===== config.mk =====
export PLATFORM = ihp-sg13g2
export DESIGN_NAME = dcache_blocking_mem_arb
export DESIGN_NICKNAME = d
export VERILOG_FILES = /design/src/rtl/dcache_blocking_mem_arb.sv
export SDC_FILE = /design/constraint.sdc
export NUM_CORES = 1
export LEC_CHECK = 0
export ABC_AREA = 1
export BUFFER_PORTS_ARGS = -buffer_cell sg13g2_buf_4
export CAP_MARGIN = 15
export CORE_AREA = 18 18 246 249
export DETAILED_ROUTE_END_ITERATION = 8
export DIE_AREA = 0 0 264 267
export GPL_TIMING_DRIVEN = 0
export HOLD_SLACK_MARGIN = 0.02
export PLACE_DENSITY_LB_ADDON = 0.1
export SLEW_MARGIN = 10
export SYNTH_ARGS = -nofsm -noshare
export SYNTH_HDL_FRONTEND = slang
export SYNTH_SLANG_ARGS = --single-unit

===== constraint.sdc =====
create_clock -name clk -period 1.2 [get_ports clk]
set_input_delay 0.18 -clock clk [delete_from_list [all_inputs] [get_ports clk]]
set_output_delay 0.18 -clock clk [all_outputs]
set_load 0.02 [all_outputs]

===== src/rtl/dcache_blocking_mem_arb.sv =====
// -----------------------------------------------------------------------------
// dcache_blocking_mem_arb
//
// Shares one line-granularity memory port between N_REQ blocking requesters.
// Commands are granted one at a time in round-robin order. The port stays
// owned until the transaction ends:
//   - a writeback ends on its last write-data beat;
//   - a fill ends on its last memory response beat.
// The owner's write beats are forwarded to memory. Memory response beats are
// steered back to the owner only. Every output is registered.
//
// Ports
//   clk, rst_n              clock, asynchronous active-low reset
//   req_valid/wrbk/addr     per-requester command; valid is held until granted
//   req_dat_valid/sop/eop   per-requester write-data beat
//   req_dat                 per-requester write-data beat payload
//   req_gnt_r               one-hot, single-cycle grant pulse
//   rsp_valid_r             one-hot response beat valid (owner only)
//   rsp_sop_r/eop_r/dat_r   response beat, broadcast to all requesters
//   mem_valid_r/wrbk_r/addr_r            command to memory (one cycle)
//   mem_dat_valid_r/sop_r/eop_r/dat_r    write beat to memory
//   mem_rsp_valid/sop/eop/dat            response beat from memory
//   arb_busy_r              a transaction is in progress
//   protocol_err_r          sticky protocol error flag
// -----------------------------------------------------------------------------
module dcache_blocking_mem_arb #(
  parameter int N_REQ  = 2,
  parameter int ADDR_W = 32,
  parameter int DAT_W  = 128,
  parameter int BEATS  = 4
) (
  input  logic                      clk,
  input  logic                      rst_n,
  input  logic [N_REQ-1:0]          req_valid,
  input  logic [N_REQ-1:0]          req_wrbk,
  input  logic [N_REQ*ADDR_W-1:0]   req_addr,
  input  logic [N_REQ-1:0]          req_dat_valid,
  input  logic [N_REQ-1:0]          req_sop,
  input  logic [N_REQ-1:0]          req_eop,
  input  logic [N_REQ*DAT_W-1:0]    req_dat,
  output logic [N_REQ-1:0]          req_gnt_r,
  output logic [N_REQ-1:0]          rsp_valid_r,
  output logic                      rsp_sop_r,
  output logic                      rsp_eop_r,
  output logic [DAT_W-1:0]          rsp_dat_r,
  output logic                      mem_valid_r,
  output logic                      mem_wrbk_r,
  output logic [ADDR_W-1:0]         mem_addr_r,
  output logic                      mem_dat_valid_r,
  output logic                      mem_sop_r,
  output logic                      mem_eop_r,
  output logic [DAT_W-1:0]          mem_dat_r,
  input  logic                      mem_rsp_valid,
  input  logic                      mem_rsp_sop,
  input  logic                      mem_rsp_eop,
  input  logic [DAT_W-1:0]          mem_rsp_dat,
  output logic                      arb_busy_r,
  output logic                      protocol_err_r
);

  localparam int OW = (N_REQ > 1) ? $clog2(N_REQ) : 1;
  localparam int CW = $clog2(BEATS);
  localparam logic [CW-1:0] CNT_LAST = CW'(BEATS - 1);
  localparam logic [N_REQ-1:0] ONE   = N_REQ'(1);

  typedef enum logic [1:0] {IDLE, WRBK, FILL} state_e;

  state_e             state_q, state_d;
  logic [OW-1:0]      owner_q, owner_d;
  logic [OW-1:0]      last_q, last_d;
  logic [CW-1:0]      cnt_q, cnt_d;
  logic               err_q, err_d;

  logic [N_REQ-1:0]   gnt_q, gnt_d;
  logic [N_REQ-1:0]   rsp_valid_q, rsp_valid_d;
  logic               rsp_sop_q, rsp_sop_d, rsp_eop_q, rsp_eop_d;
  logic [DAT_W-1:0]   rsp_dat_q, rsp_dat_d;
  logic               mem_valid_q, mem_valid_d, mem_wrbk_q, mem_wrbk_d;
  logic [ADDR_W-1:0]  mem_addr_q, mem_addr_d;
  logic               mem_dat_valid_q, mem_dat_valid_d;
  logic               mem_sop_q, mem_sop_d, mem_eop_q, mem_eop_d;
  logic [DAT_W-1:0]   mem_dat_q, mem_dat_d;

  // Round-robin winner: scan starting one past the last owner.
  logic               win_found;
  logic [OW-1:0]      win_idx;

  always_comb begin
    win_found = 1'b0;
    win_idx   = '0;
    for (int i = 1; i <= N_REQ; i++) begin
      if (!win_found && req_valid[(int'(last_q) + i) % N_REQ]) begin
        win_found = 1'b1;
        win_idx   = OW'((int'(last_q) + i) % N_REQ);
      end
    end
  end

  // Owner's write-data beat.
  logic [N_REQ-1:0]   owner_oh;
  logic               own_dv, own_sop, own_eop;
  logic [DAT_W-1:0]   own_dat;

  assign owner_oh = ONE << owner_q;
  assign own_dv   = req_dat_valid[owner_q];
  assign own_sop  = req_sop[owner_q];
  assign own_eop  = req_eop[owner_q];
  assign own_dat  = req_dat[int'(owner_q)*DAT_W +: DAT_W];

  // A beat is malformed if eop disagrees with the beat position, or sop is
  // seen anywhere but on the first beat.
  function automatic logic beat_bad(input logic sop, input logic eop,
                                    input logic [CW-1:0] cnt);
    return (eop && cnt != CNT_LAST) || (!eop && cnt == CNT_LAST) ||
           (sop && cnt != '0);
  endfunction

  // NOTE: every signal written here gets a default first, so no path through
  // the case statement can leave one unassigned and infer a latch.
  always_comb begin
    state_d         = state_q;
    owner_d         = owner_q;
    last_d          = last_q;
    cnt_d           = cnt_q;
    err_d           = err_q;
    gnt_d           = '0;
    rsp_valid_d     = '0;
    rsp_sop_d       = 1'b0;
    rsp_eop_d       = 1'b0;
    rsp_dat_d       = '0;
    mem_valid_d     = 1'b0;
    mem_wrbk_d      = 1'b0;
    mem_addr_d      = '0;
    mem_dat_valid_d = 1'b0;
    mem_sop_d       = 1'b0;
    mem_eop_d       = 1'b0;
    mem_dat_d       = '0;

    unique case (state_q)
      IDLE: begin
        if (|req_dat_valid || mem_rsp_valid) err_d = 1'b1;
        if (win_found) begin
          gnt_d       = ONE << win_idx;
          mem_valid_d = 1'b1;
          mem_wrbk_d  = req_wrbk[win_idx];
          mem_addr_d  = req_addr[int'(win_idx)*ADDR_W +: ADDR_W];
          owner_d     = win_idx;
          last_d      = win_idx;
          cnt_d       = '0;
          state_d     = req_wrbk[win_idx] ? WRBK : FILL;
        end
      end

      WRBK: begin
        // Beats from anyone but the owner are dropped.
        if (mem_rsp_valid || |(req_dat_valid & ~owner_oh)) err_d = 1'b1;
        if (own_dv) begin
          mem_dat_valid_d = 1'b1;
          mem_sop_d       = own_sop;
          mem_eop_d       = own_eop;
          mem_dat_d       = own_dat;
          if (beat_bad(own_sop, own_eop, cnt_q)) err_d = 1'b1;
          cnt_d = own_eop ? '0 : cnt_q + CW'(1);
          if (own_eop) state_d = IDLE;
        end
      end

      FILL: begin
        if (|req_dat_valid) err_d = 1'b1;
        if (mem_rsp_valid) begin
          rsp_valid_d = owner_oh;
          rsp_sop_d   = mem_rsp_sop;
          rsp_eop_d   = mem_rsp_eop;
          rsp_dat_d   = mem_rsp_dat;
          if (beat_bad(mem_rsp_sop, mem_rsp_eop, cnt_q)) err_d = 1'b1;
          cnt_d = mem_rsp_eop ? '0 : cnt_q + CW'(1);
          if (mem_rsp_eop) state_d = IDLE;
        end
      end

      default: state_d = IDLE;
    endcase
  end

  // NOTE: sequential state is updated with non-blocking assignments only, so
  // every flop samples the values from before this edge.
  always_ff @(posedge clk or negedge rst_n) begin
    if (!rst_n) begin
      state_q         <= IDLE;
      owner_q         <= '0;
      last_q          <= OW'(N_REQ - 1);  // requester 0 wins first
      cnt_q           <= '0;
      err_q           <= 1'b0;
      gnt_q           <= '0;
      rsp_valid_q     <= '0;
      rsp_sop_q       <= 1'b0;
      rsp_eop_q       <= 1'b0;
      rsp_dat_q       <= '0;
      mem_valid_q     <= 1'b0;
      mem_wrbk_q      <= 1'b0;
      mem_addr_q      <= '0;
      mem_dat_valid_q <= 1'b0;
      mem_sop_q       <= 1'b0;
      mem_eop_q       <= 1'b0;
      mem_dat_q       <= '0;
    end else begin
      state_q         <= state_d;
      owner_q         <= owner_d;
      last_q          <= last_d;
      cnt_q           <= cnt_d;
      err_q           <= err_d;
      gnt_q           <= gnt_d;
      rsp_valid_q     <= rsp_valid_d;
      rsp_sop_q       <= rsp_sop_d;
      rsp_eop_q       <= rsp_eop_d;
      rsp_dat_q       <= rsp_dat_d;
      mem_valid_q     <= mem_valid_d;
      mem_wrbk_q      <= mem_wrbk_d;
      mem_addr_q      <= mem_addr_d;
      mem_dat_valid_q <= mem_dat_valid_d;
      mem_sop_q       <= mem_sop_d;
      mem_eop_q       <= mem_eop_d;
      mem_dat_q       <= mem_dat_d;
    end
  end

  assign req_gnt_r       = gnt_q;
  assign rsp_valid_r     = rsp_valid_q;
  assign rsp_sop_r       = rsp_sop_q;
  assign rsp_eop_r       = rsp_eop_q;
  assign rsp_dat_r       = rsp_dat_q;
  assign mem_valid_r     = mem_valid_q;
  assign mem_wrbk_r      = mem_wrbk_q;
  assign mem_addr_r      = mem_addr_q;
  assign mem_dat_valid_r = mem_dat_valid_q;
  assign mem_sop_r       = mem_sop_q;
  assign mem_eop_r       = mem_eop_q;
  assign mem_dat_r       = mem_dat_q;
  assign arb_busy_r      = (state_q != IDLE);
  assign protocol_err_r  = err_q;

endmodule


After elaboration in Yosys (flattened, before gate mapping)
Index checks and enable logic that the tools add are counted.

Flip-flop bits (word level): 306.

$add $sub $neg: 3. Magnitude comparators: 4. Eq/ne operators: 10. Shifts and indexed selects: 4. Multiplexer cells: 63. Bitwise operators: 4. Reductions and logical operators: 26.

Operators by type and width (number): 128-bit two-way mux (4); 256-bit by 9-bit indexed part select with 128-bit output (1); 32-bit two-way mux (2); 64-bit by 7-bit indexed part select with 32-bit output (1); 1-bit two-way mux (39); 2-bit two-way mux (15); 2-bit != test, second input constant (7); 2-bit one-hot mux with 3 select lines (2); 1-bit logical AND (7); 1-bit logical OR (6); 2-bit by 3-bit less-than comparator with 1-bit output, second input constant (2); 5-bit AND reduction (1); 2-bit equality test, second input constant (2); 1-bit by 2-bit less-than comparator with 1-bit output, second input constant (2); 2-bit AND reduction (2); 4-bit AND reduction (1); 2-bit nonzero test (2); 2-bit OR reduction (2); 1-bit by 1-bit left shift with 2-bit output, first input constant (2); 1-bit zero test (3); 1-bit one-hot mux with 3 select lines (1); 3-bit nonzero test (1); 1-bit adder, second input constant (2); 2-bit by 1-bit adder with 2-bit output, second input constant (1); 5 further kinds (6).

Longest topological paths before layout
Gate-level depths: netlist (run 1).

Word-level depth: 14. Depth in mapped cells: 10.

Worst setup path after synthesis (run 1)
No wires, ideal clock.

Path kind: register -> register. Start: register state_q[1]. End: register mem_addr_q[10] (netlist: mem_addr_r[10]). Library setup time: 0.127 ns. Arrival time: 0.787 ns. Data required time: 1.073 ns. Slack: 0.286 ns. Cell stages (with the launch flop): 10. Path buffers: 2. Cells stage by stage: dfrbpq_1 > nor2_2 > inv_4 > a21oi_2 > inv_4 > nor2_2 > buf_8 > buf_16 > nand2_2 > o21ai_1.

Longest elaborated chain between the ends: 2.

RTL lines: start: declaration (RTL line 68) `state_e state_q, state_d;`; start signal: assignment (RTL line 207) `state_q <= state_d;`; 2-bit zero test (RTL line 139) `unique case (state_q)`; 32-bit two-way mux (RTL line 139); named net mem_addr_d[10] (RTL line 79) `logic [ADDR_W-1:0] mem_addr_q, mem_addr_d;`; end signal: assignment (RTL line 219) `mem_addr_q <= mem_addr_d;`; end: declaration (RTL line 79).

The timed path passes the listed nets, and every way through them passes these cells. A chain may end at the register's enable or synchronous reset.

Worst setup path after layout (run 1)
Start: register owner_q. End: register mem_dat_q[69] (netlist: mem_dat_r[69]).

Longest elaborated chain between the ends: 4. Elaborated cells between the ends (all ways): 5. Classes of those cells: shift: 1; mux: 4.

RTL lines: start: declaration (RTL line 69) `logic [OW-1:0] owner_q, owner_d;`; start signal: assignment (RTL line 208) `owner_q <= owner_d;`; branches (longest 2 deep; another with 256-bit by 9-bit indexed part select with 128-bit output); 128-bit two-way mux * (RTL line 157) `if (own_dv) begin`; 128-bit two-way mux * (RTL line 139); named net mem_dat_d[69] (RTL line 82) `logic [DAT_W-1:0] mem_dat_q, mem_dat_d;`; end signal: assignment (RTL line 223) `mem_dat_q <= mem_dat_d;`; end: declaration (RTL line 82).

Mark *: on every way through the listed nets, which the timed path passes. The select of a mux whose other input is x is not followed.

==> results of run 1 <==
## timing repair
item	4_1_cts	5_1_grt
setup buffers	0	5
endpoints found under the hold margin	162	53
pin swaps	0	2
setup endpoints to repair	197	188
gates cloned	0	0
gates resized for setup	44	37
hold buffers	168	63
## path summary, 6_finish.rpt
path / slack (ns) / end / startpoint
worst max-delay path: 0.04 / mem_dat_r[69] / owner_q
worst min-delay path: 0.05 / mem_addr_r[22] / req_addr[54]
worst max register to register: 0.04 / mem_dat_r[69] / owner_q
worst min register to register: 0.29 / protocol_err_r / protocol_err_r
max in group asynchronous: 0.28 / mem_dat_r[22] / rst_n
min in group asynchronous: 0.28 / mem_dat_r[85] / rst_n
## flip-flops by register name, summed over array words and instances, names as in the netlist
signal,count
last_q,1
cnt_q,2
rsp_eop_r,1
owner_q,1
mem_eop_r,1
mem_dat_r,128
protocol_err_r,1
mem_dat_valid_r,1
mem_sop_r,1
mem_wrbk_r,1
rsp_valid_r,2
state_q,2
rsp_dat_r,128
mem_addr_r,32
mem_valid_r,1
rsp_sop_r,1
req_gnt_r,2
## layout make-up
cell class | instances | share of cell area
sequential | 306 | 0.372
timing repair buffer | 1114 | 0.396
clock buffer | 50 | 0.0514
inverter | 50 | 0.00747
multi-input combinational | 644 | 0.149
buffer | 66 | 0.0244
## power by group
group / total [mW] / switching, mW / internal, mW
clock network: 8.56 / 3.06 / 5.50
registers: 16.7 / 0.439 / 16.2
logic: 9.76 / 5.22 / 4.54
total: 35.0 / 8.72 / 26.3
## kinds of logic after synthesis
group | synth area share
flops | 0.675
compound gates | 0.0965
buf+inv | 0.0572
simple gates | 0.171
mux | 0.000817
## cell usage after synthesis (3+ instances only)
cell type,number,area [sq um]
nand3_1,5,45.4
o21ai_1,38,345
nor2_2,4,43.5
buf_4,13,189
buf_8,14,330
nand2_1,281,2040
nand2_2,33,359
a21oi_1,31,281
buf_1,25,181
nor2b_1,130,1180
inv_1,45,245
nand2b_1,3,27.2
buf_2,10,90.7
buf_16,4,181
dfrbpq_1,306,15000
a21oi_2,103,1500
nor2_1,11,79.8
## per-layer routing
layer / GRT usage / vias to the layer above
Metal1: - / 5948
Metal2: 0.373 / 6080
Metal5: 0.000982 / -
Metal3: 0.248 / 371
Metal4: 0.00150 / 4
## tightest hold or removal path, stage by stage
cell and delay, ns:
buf_4 0.06, inv_1 0.03, o21ai_1 0.05
## metrics by stage
step | TNS, ns | utilization
finish | 0 | 0.781
global route | -0.0562 | 0.781
CTS | 0 | 0.757
detailed placement | -78.28 | 0.662
global placement | -337.50 | 0.645
floorplan | 0 | -
==> flow_summary.yaml, run 1 <==
status:
  status: "complete, no violations"
clocking:
  cts_buffers: 48
  htreeDepth: 3
  clk_pin_slew_worst_paths_ns: 0.03
  clockBufferDepth: 3
  cts_tree: "built"
  cts_sinks: 306
  root_buffer: "buf_8"
  clock_latency_ns: 0.31
die:
  start_util: 0.431
  ioPinCount: 764
  die_y_um: 267
  core_area_sq_um: 51600
  die_width_um: 264
  tap_cells: 0
  row_count: 60
  die_area_sq_um: 70500
drt:
  drt_iter0_drc: 851
  detail-route-antenna-nets: 0
  drc_errors: 0
  via_count: 12403
  highest_layer: "Metal5"
  dr.pass1.iters: 4
  routed_wl_mm: 87.4
  metal4WireLength_mm: 2.91
  routed_via_density: 5.56
  wl_per_cell_um: 39.2
  wl_metal3_mm: 39.4
  wirelength_metal2_mm: 44.9
timing:
  finalSetupViolCount: 0
  period_minus_slack_ns: 1.16
  hold_slack_ns: 0.0486
  rsz0062_at_grt: "true"
  final_max_slew_viol_count: 0
  fmaxAchievable_mhz: 862
  finalCritPeriodShare: 0.967
  finalHoldViolations: 0
  drv_fanout: 0
  clock_skew_ns: 0.00775
  finalWorstSetupSlack_ns: 0.0393
  timing.slew.headroom: 0.893
  worst_pin_slew_ns: 0.268
power_and_ir_drop:
  peakVddDrop_mv: 20.8
  total_power_mw: 35.0
  p_per_area_nw_per_um2: 869
  leakagePower_nw: 1220
logic_synthesis:
  ys_types: 25
  ys_seq_area_frac: 0.675
  synthFlopType: "dfrbpq_1"
  synth.avg_cell_area_sq_um: 20.8
  syn-cell-area_sq_um: 22200
  synthCells: 1066
  syn_nets: 1529
  yosysWarnings: 1
  ys_seq_elements: 306
worst_setup_path:
  critPathBufInv: 5
  critPathTopFamily: "buffers and inverters"
  cp.depth: 7
  critPathArrivalTime_ns: 1.34
  worst_setup_path_end_kind: "register"
  cp_cell_sequence: "buf_8 > buf_2 > buf_4 > buf_1 > buf_1 > nand2_1 > a21oi_2"
  worstPathRequired_ns: 1.38
  slowest_delay_ns: 0.19
  critical_path.most_common_cell: "buf_1"
  worstPathMaxFanout: 8
  rr_worst_depth: 7
  critPathKind: "register to register"
  crit_slowest_cell: "buf_1"
  start_kind: "register"
final_layout:
  multi_input_area_sq_um: 5990
  fin_nets: 2693
  regArea_sq_um: 15000
  final_common_cell: "buf_4"
  diodes: 0
  fill_cells: 1802
  most-common-layout-cells: "buf_4, dfrbpq_1, nand2_1"
  syn_to_final_growth_pct: 81.3
  fin_cells: 2230
  design_area_sq_um: 40300
  drive_above_1_share: 0.473
placement:
  place_ws_ns: -0.458
  dp_cells: 1945
  dp_hpwl_mm: 64.6
  place_area_sq_um: 34100
  gp_congestion: 0.650
  portBuffers: 763
hold_path:
  min_path_type: "input pin to register"
  hold_depth: 3
global_routing:
  grt_pass1_vias: 12496
  track_usage: 0.153
  antenna_found_initial: 0
  grt_pass1_wl_mm: 117
  grt_start_max_net_pins: 9
  grt_overflow: 0
flow_run:
  maxCapViolations: 0
(Power assumes the default switching activity.)
==> run 2, diff against run 1 <==
--- a/config.mk
+++ b/config.mk
@@ -13,7 +13,7 @@
 export DIE_AREA = 0 0 264 267
 export GPL_TIMING_DRIVEN = 0
 export HOLD_SLACK_MARGIN = 0.02
-export PLACE_DENSITY_LB_ADDON = 0.1
+export PLACE_DENSITY = 0.78
 export SLEW_MARGIN = 10
 export SYNTH_ARGS = -nofsm -noshare
 export SYNTH_HDL_FRONTEND = slang
==> run 2 against run 1 <==
Compared with the run above:
- the run now ends with negative setup slack unresolved
- first-iteration DRC count is 18% higher
- sequential share of layout area is 0.64 points higher
- register-to-register slack worse by 0.04 ns
- sequential cell count stayed put
- fmax is 5.0% lower
- critical endpoint is now rsp_dat_r[79]
- largest cell class unchanged
==> flow_summary.yaml, run 2 (same netlist as run 1, synthesis figures left out) <==
status:
  status: "finished with violations"
  violations: "negative setup slack"
drt:
  drc_errors: 0
  via_count: 12806
  metal4WireLength_mm: 5.36
  wl_metal3_mm: 38.2
  dr.pass1.iters: 5
  highest_layer: "Metal5"
  wl_per_cell_um: 42.4
  drt_iter0_drc: 1000
  routed_wl_mm: 92.7
  detail-route-antenna-nets: 0
  wirelength_metal2_mm: 49.1
  routed_via_density: 5.86
worst_setup_path:
  ff2ff_setup_slack_ns: 0
  worst_setup_path_end_kind: "asynchronous set/reset pin"
  critPathArrivalTime_ns: 1.32
  r2r-end: "rsp_dat_r[90]"
  worstPathRequired_ns: 1.30
  slowest_delay_ns: 0.33
  crit_slowest_cell: "buf_1"
  critPathKind: "input pin to asynchronous set/reset pin"
  worstPathMaxFanout: 8
  start_kind: "input pin"
  critPathBufInv: 5
  rr_worst_depth: 9
  critPathTopFamily: "buffers and inverters"
  cp_cell_sequence: "buf_4 > buf_1 > buf_1 > buf_1 > buf_1"
  reg2reg_from: "state_q[1]"
  critical_path.most_common_cell: "buf_1"
  startpoint: "rst_n"
power_and_ir_drop:
  p_int_mw: 26.3
  power.clock.fraction: 0.246
  netSwitchingFraction: 0.257
  p_per_area_nw_per_um2: 892
  switchingPower_mw: 9.07
  leakagePower_nw: 1250
  comb_power_share: 0.280
  peakVddDrop_mv: 35.0
  seq_power_share: 0.474
global_routing:
  grt_start_max_net_pins: 9
  grt_overflow: 0
  grt_pass1_vias: 12418
  track_usage: 0.155
  antenna_found_initial: 0
  grt_pass1_wl_mm: 118
timing:
  hold_slack_ns: 0.0420
  final_max_slew_viol_count: 0
  finalHoldViolations: 0
  fmaxAchievable_mhz: 819
  finalCritPeriodShare: 1.02
  finalSetupViolCount: 8
  drv_fanout: 0
  clock_skew_ns: 0.00906
  timing.slew.headroom: 0.876
  worst_pin_slew_ns: 0.312
  period_minus_slack_ns: 1.22
  finalWorstSetupSlack_ns: -0.0215
hold_path:
  min_path_type: "input pin to register"
  hold_end: "mem_addr_r[2]"
  min_from: "req_addr[2]"
  hold_depth: 3
final_layout:
  post-route-util: 0.768
  design_area_sq_um: 39600
  most-common-layout-cells: "buf_4, dfrbpq_1, nand2_1"
  syn_to_final_growth_pct: 78.2
  final_common_cell: "buf_4"
  drive_above_1_share: 0.488
  diodes: 0
  fin_nets: 2647
die:
  tap_cells: 0
  row_count: 60
  core_area_sq_um: 51600
  start_util: 0.431
  die_y_um: 267
  die_width_um: 264
  die_area_sq_um: 70500
  ioPinCount: 764
clocking:
  clock_latency_ns: 0.31
  clk_pin_slew_worst_paths_ns: 0.03
  root_buffer: "buf_8"
  cts_buffers: 48
  clockBufferDepth: 3
  htreeDepth: 3
  cts_sinks: 306
  cts_tree: "built"
placement:
  place_ws_ns: -0.433
  gp_congestion: 0.617
  place_area_sq_um: 34100
  dp_hpwl_mm: 65.2
  portBuffers: 763
flow_run:
  maxCapViolations: 0
[run 2: layout make-up]
type | instances | area, sq um
Timing Repair Buffer | 1068 | 15300
Sequential cell | 306 | 15000
Fill cell | 1835 | 12000
Multi-Input combinational cell | 644 | 6000
Clock buffer | 50 | 2070
Buffer | 66 | 983
Inverter | 50 | 301
[run 2: per-layer routing]
metal	track usage	up-vias
Metal1	-	5847
Metal2	0.395	6387
Metal3	0.233	568
Metal4	0.00722	4
Metal5	0	-
[run 2: how the worst max path moves through the flow]
| stage | endpoint | slack, ns | cells past startpoint |
|---|---|---|---|
| floorplan | mem_addr_r[10] | 0.29 | 9 |
| global placement | mem_dat_r[64] | -1.15 | 1 |
| detailed placement | mem_dat_r[54] | -0.43 | 9 |
| CTS | rsp_dat_r[7] | 0.0005 | 6 |
| global route | rsp_dat_r[90] | -0.08 | 9 |
| finish | rsp_dat_r[79] | -0.02 | 5 |
[run 2: power groups by stage]
stage / registers (mW) / clock network [mW] / logic, mW
floorplan: 17.6 / 0 / 3.16
global placement: 16.8 / 0 / 8.20
detailed placement: 16.7 / 0 / 8.78
CTS: 16.7 / 8.52 / 9.27
global route: 16.8 / 8.98 / 10.5
finish: 16.7 / 8.69 / 9.90
[run 2: timing repair]
item,in CTS,in global routing
endpoints found under the setup margin,180,174
hold buffers,124,62
setup buffers,0,5
pin swaps,0,3
resized for setup,51,45
endpoints found under the hold margin,124,48
[run 2: metrics by stage]
stage | power [mW] | TNS [ns] | std cells
after floorplan | 20.7 | 0 | 1066
after global placement | 25.0 | -325.68 | 1829
after detailed placement | 25.5 | -49.67 | 1943
after CTS | 34.4 | 0 | 2117
after global routing | 36.3 | -0.975 | 2184
final | 35.3 | -0.156 | 2184
[run 2: worst reg2reg max path, stage delays in order, from the launching register on]
cell and delay (ns):
dfrbpq_2 0.22, inv_2 0.04, nor2_2 0.07, nand2_1 0.07
buf_4 0.11, buf_8 0.09, buf_4 0.11, buf_4 0.10
buf_2 0.13, nor2b_1 0.12
==> run 3, diff against run 2 <==
--- a/config.mk
+++ b/config.mk
@@ -8,12 +8,14 @@
 export ABC_AREA = 1
 export BUFFER_PORTS_ARGS = -buffer_cell sg13g2_buf_4
 export CAP_MARGIN = 15
-export CORE_AREA = 18 18 246 249
+export CELL_PAD_IN_SITES_DETAIL_PLACEMENT = 1
+export CELL_PAD_IN_SITES_GLOBAL_PLACEMENT = 1
+export CORE_MARGIN = 18
+export CORE_UTILIZATION = 35
 export DETAILED_ROUTE_END_ITERATION = 8
-export DIE_AREA = 0 0 264 267
 export GPL_TIMING_DRIVEN = 0
 export HOLD_SLACK_MARGIN = 0.02
-export PLACE_DENSITY = 0.78
+export PLACE_DENSITY_LB_ADDON = 0.1
 export SLEW_MARGIN = 10
 export SYNTH_ARGS = -nofsm -noshare
 export SYNTH_HDL_FRONTEND = slang
==> run 3 against run 2 <==
Compared with the run above:
- the flow now finishes without violations
- register-to-register slack improved by 0.06 ns
- sequential power is essentially flat
- cell area rose by 2.5%
- global-route usage down 1.6 points
- core utilization fell by 12 points
- critical path type unchanged
- largest power group unchanged
==> flow_summary.yaml, run 3 (same netlist as run 1, synthesis figures left out) <==
status:
  status: "complete, no violations"
hold_path:
  min_from: "req_dat[127]"
  min_path_type: "input pin to register"
worst_setup_path:
  critical_path.most_common_cell: "buf_1"
  cp_cell_sequence: "buf_4 > buf_1 > buf_1 > buf_1 > buf_1"
  critPathKind: "input pin to asynchronous set/reset pin"
  crit_slowest_cell: "buf_1"
  critPathArrivalTime_ns: 1.27
  critPathTopFamily: "buffers and inverters"
  worstPathMaxFanout: 8
  worstPathRequired_ns: 1.30
  start_kind: "input pin"
  slowest_delay_ns: 0.31
  critPathBufInv: 5
  startpoint: "rst_n"
  reg2reg_from: "state_q[0]"
  worst_setup_path_end_kind: "asynchronous set/reset pin"
die:
  die_area_sq_um: 82900
  core_area_sq_um: 62700
  die_width_um: 288
  start_util: 0.354
  tap_cells: 0
  ioPinCount: 764
  row_count: 66
  die_y_um: 288
power_and_ir_drop:
  power.clock.fraction: 0.244
  comb_power_share: 0.283
  p_int_mw: 26.3
  netSwitchingFraction: 0.253
  switchingPower_mw: 8.91
  leakagePower_nw: 1630
  seq_power_share: 0.473
  p_per_area_nw_per_um2: 868
  peakVddDrop_mv: 48.6
final_layout:
  fill_cells: 3635
  drive_above_1_share: 0.469
  design_area_sq_um: 40600
  syn_to_final_growth_pct: 82.8
  post-route-util: 0.647
  most-common-layout-cells: "buf_4, dfrbpq_1, nand2_1"
  final_common_cell: "buf_4"
  multi_input_area_sq_um: 5980
  fin_nets: 2713
  diodes: 0
  regArea_sq_um: 15000
global_routing:
  grt_pass1_wl_mm: 124
  grt_overflow: 0
  antenna_found_initial: 0
  track_usage: 0.139
  grt_pass1_vias: 12993
  grt_start_max_net_pins: 9
drt:
  drc_errors: 0
  via_count: 12302
  drt_iter0_drc: 780
  detail-route-antenna-nets: 0
  routed_wl_mm: 94.1
  wl_per_cell_um: 41.8
  routed_via_density: 5.47
  dr.pass1.iters: 4
clocking:
  cts_buffers: 48
  clk_pin_slew_worst_paths_ns: 0.03
  cts_sinks: 306
  clock_latency_ns: 0.31
  cts_tree: "built"
  clockBufferDepth: 3
  htreeDepth: 3
  root_buffer: "buf_8"
placement:
  dp_hpwl_mm: 68.7
  place_area_sq_um: 34100
  gp_congestion: 0.638
  portBuffers: 763
timing:
  timing.slew.headroom: 0.888
  finalHoldViolations: 0
  period_minus_slack_ns: 1.16
  finalSetupViolCount: 0
  final_max_slew_viol_count: 0
  worst_pin_slew_ns: 0.280
  drv_fanout: 0
  finalCritPeriodShare: 0.969
  clock_skew_ns: 0.00727
  fmaxAchievable_mhz: 860
flow_run:
  maxCapViolations: 0
-- run 3: cell types whose count changed in the layout (fill, tap and decap cells not counted), moves of 2 or more --
cell,previous run,this run
buf_1,93,103
buf_2,39,32
buf_4,789,792
buf_8,32,30
dlygate4sd3_1,186,248
nor2b_1,122,125
nor2b_2,9,6
-- run 3: cell type report --
cell class | count | area share
timing repair buffer | 1134 | 0.401
buffer | 66 | 0.0240
sequential | 306 | 0.369
inverter | 50 | 0.00742
multi-input combinational | 644 | 0.147
clock buffer | 50 | 0.0510
-- run 3: metrics by stage --
step	std cells	total power [mW]	worst slack [ns]	hold WS (ns)	TNS, ns
2_1_floorplan	1066	20.7	0.286	0.269	0
3_5_place_dp	1945	25.6	-0.484	0.289	-58.70
3_3_place_gp	1829	25.0	-1.34	0.277	-353.82
4_1_cts	2184	34.6	0.00157	0.0204	0
5_1_grt	2250	36.4	-0.0275	0.0195	-0.199
6_report	2250	35.2	0.0368	0.0480	0
-- run 3: power by group through the flow --
stage	Combinational [mW]	Sequential (mW)	Clock, mW
floorplan	3.16	17.6	0
global placement	8.23	16.8	0
detailed placement	8.85	16.7	0
CTS	9.42	16.6	8.57
global route	10.7	16.8	9.02
finish	9.98	16.7	8.60
-- run 3: tightest hold or removal path, delay by kind of cell --
family / cells / cell delay (ns)
buffers and inverters: 1 / 0.06
AOI/OAI and AO/OA: 1 / 0.05
and+or+nand+nor: 1 / 0.03
-- run 3: final timing paths --
kind,to,slack (ns),cells after the start
max,rsp_dat_r[58],0.04,5
max reg2reg,mem_addr_r[11],0.06,10
min in group asynchronous,mem_dat_r[9],0.41,3
max in group clk,mem_addr_r[11],0.06,10
min,mem_dat_r[127],0.05,3
min reg2reg,last_q,0.32,1
-- run 3: layer usage --
layer / wire length, um / track usage / vias to the layer above
Metal4: 2020 / 0.00680 / 4
Metal5: 45 / 0 / -
Metal3: 41900 / 0.224 / 203
Metal2: 50100 / 0.335 / 6116
Metal1: - / - / 5979
-- run 3: what timing repair did --
action,CTS,global route
endpoints found under the setup margin,182,175
pin swaps,0,1
gates resized for setup,49,35
hold buffers,189,59
setup buffers,0,7
hold endpoints to repair,171,51
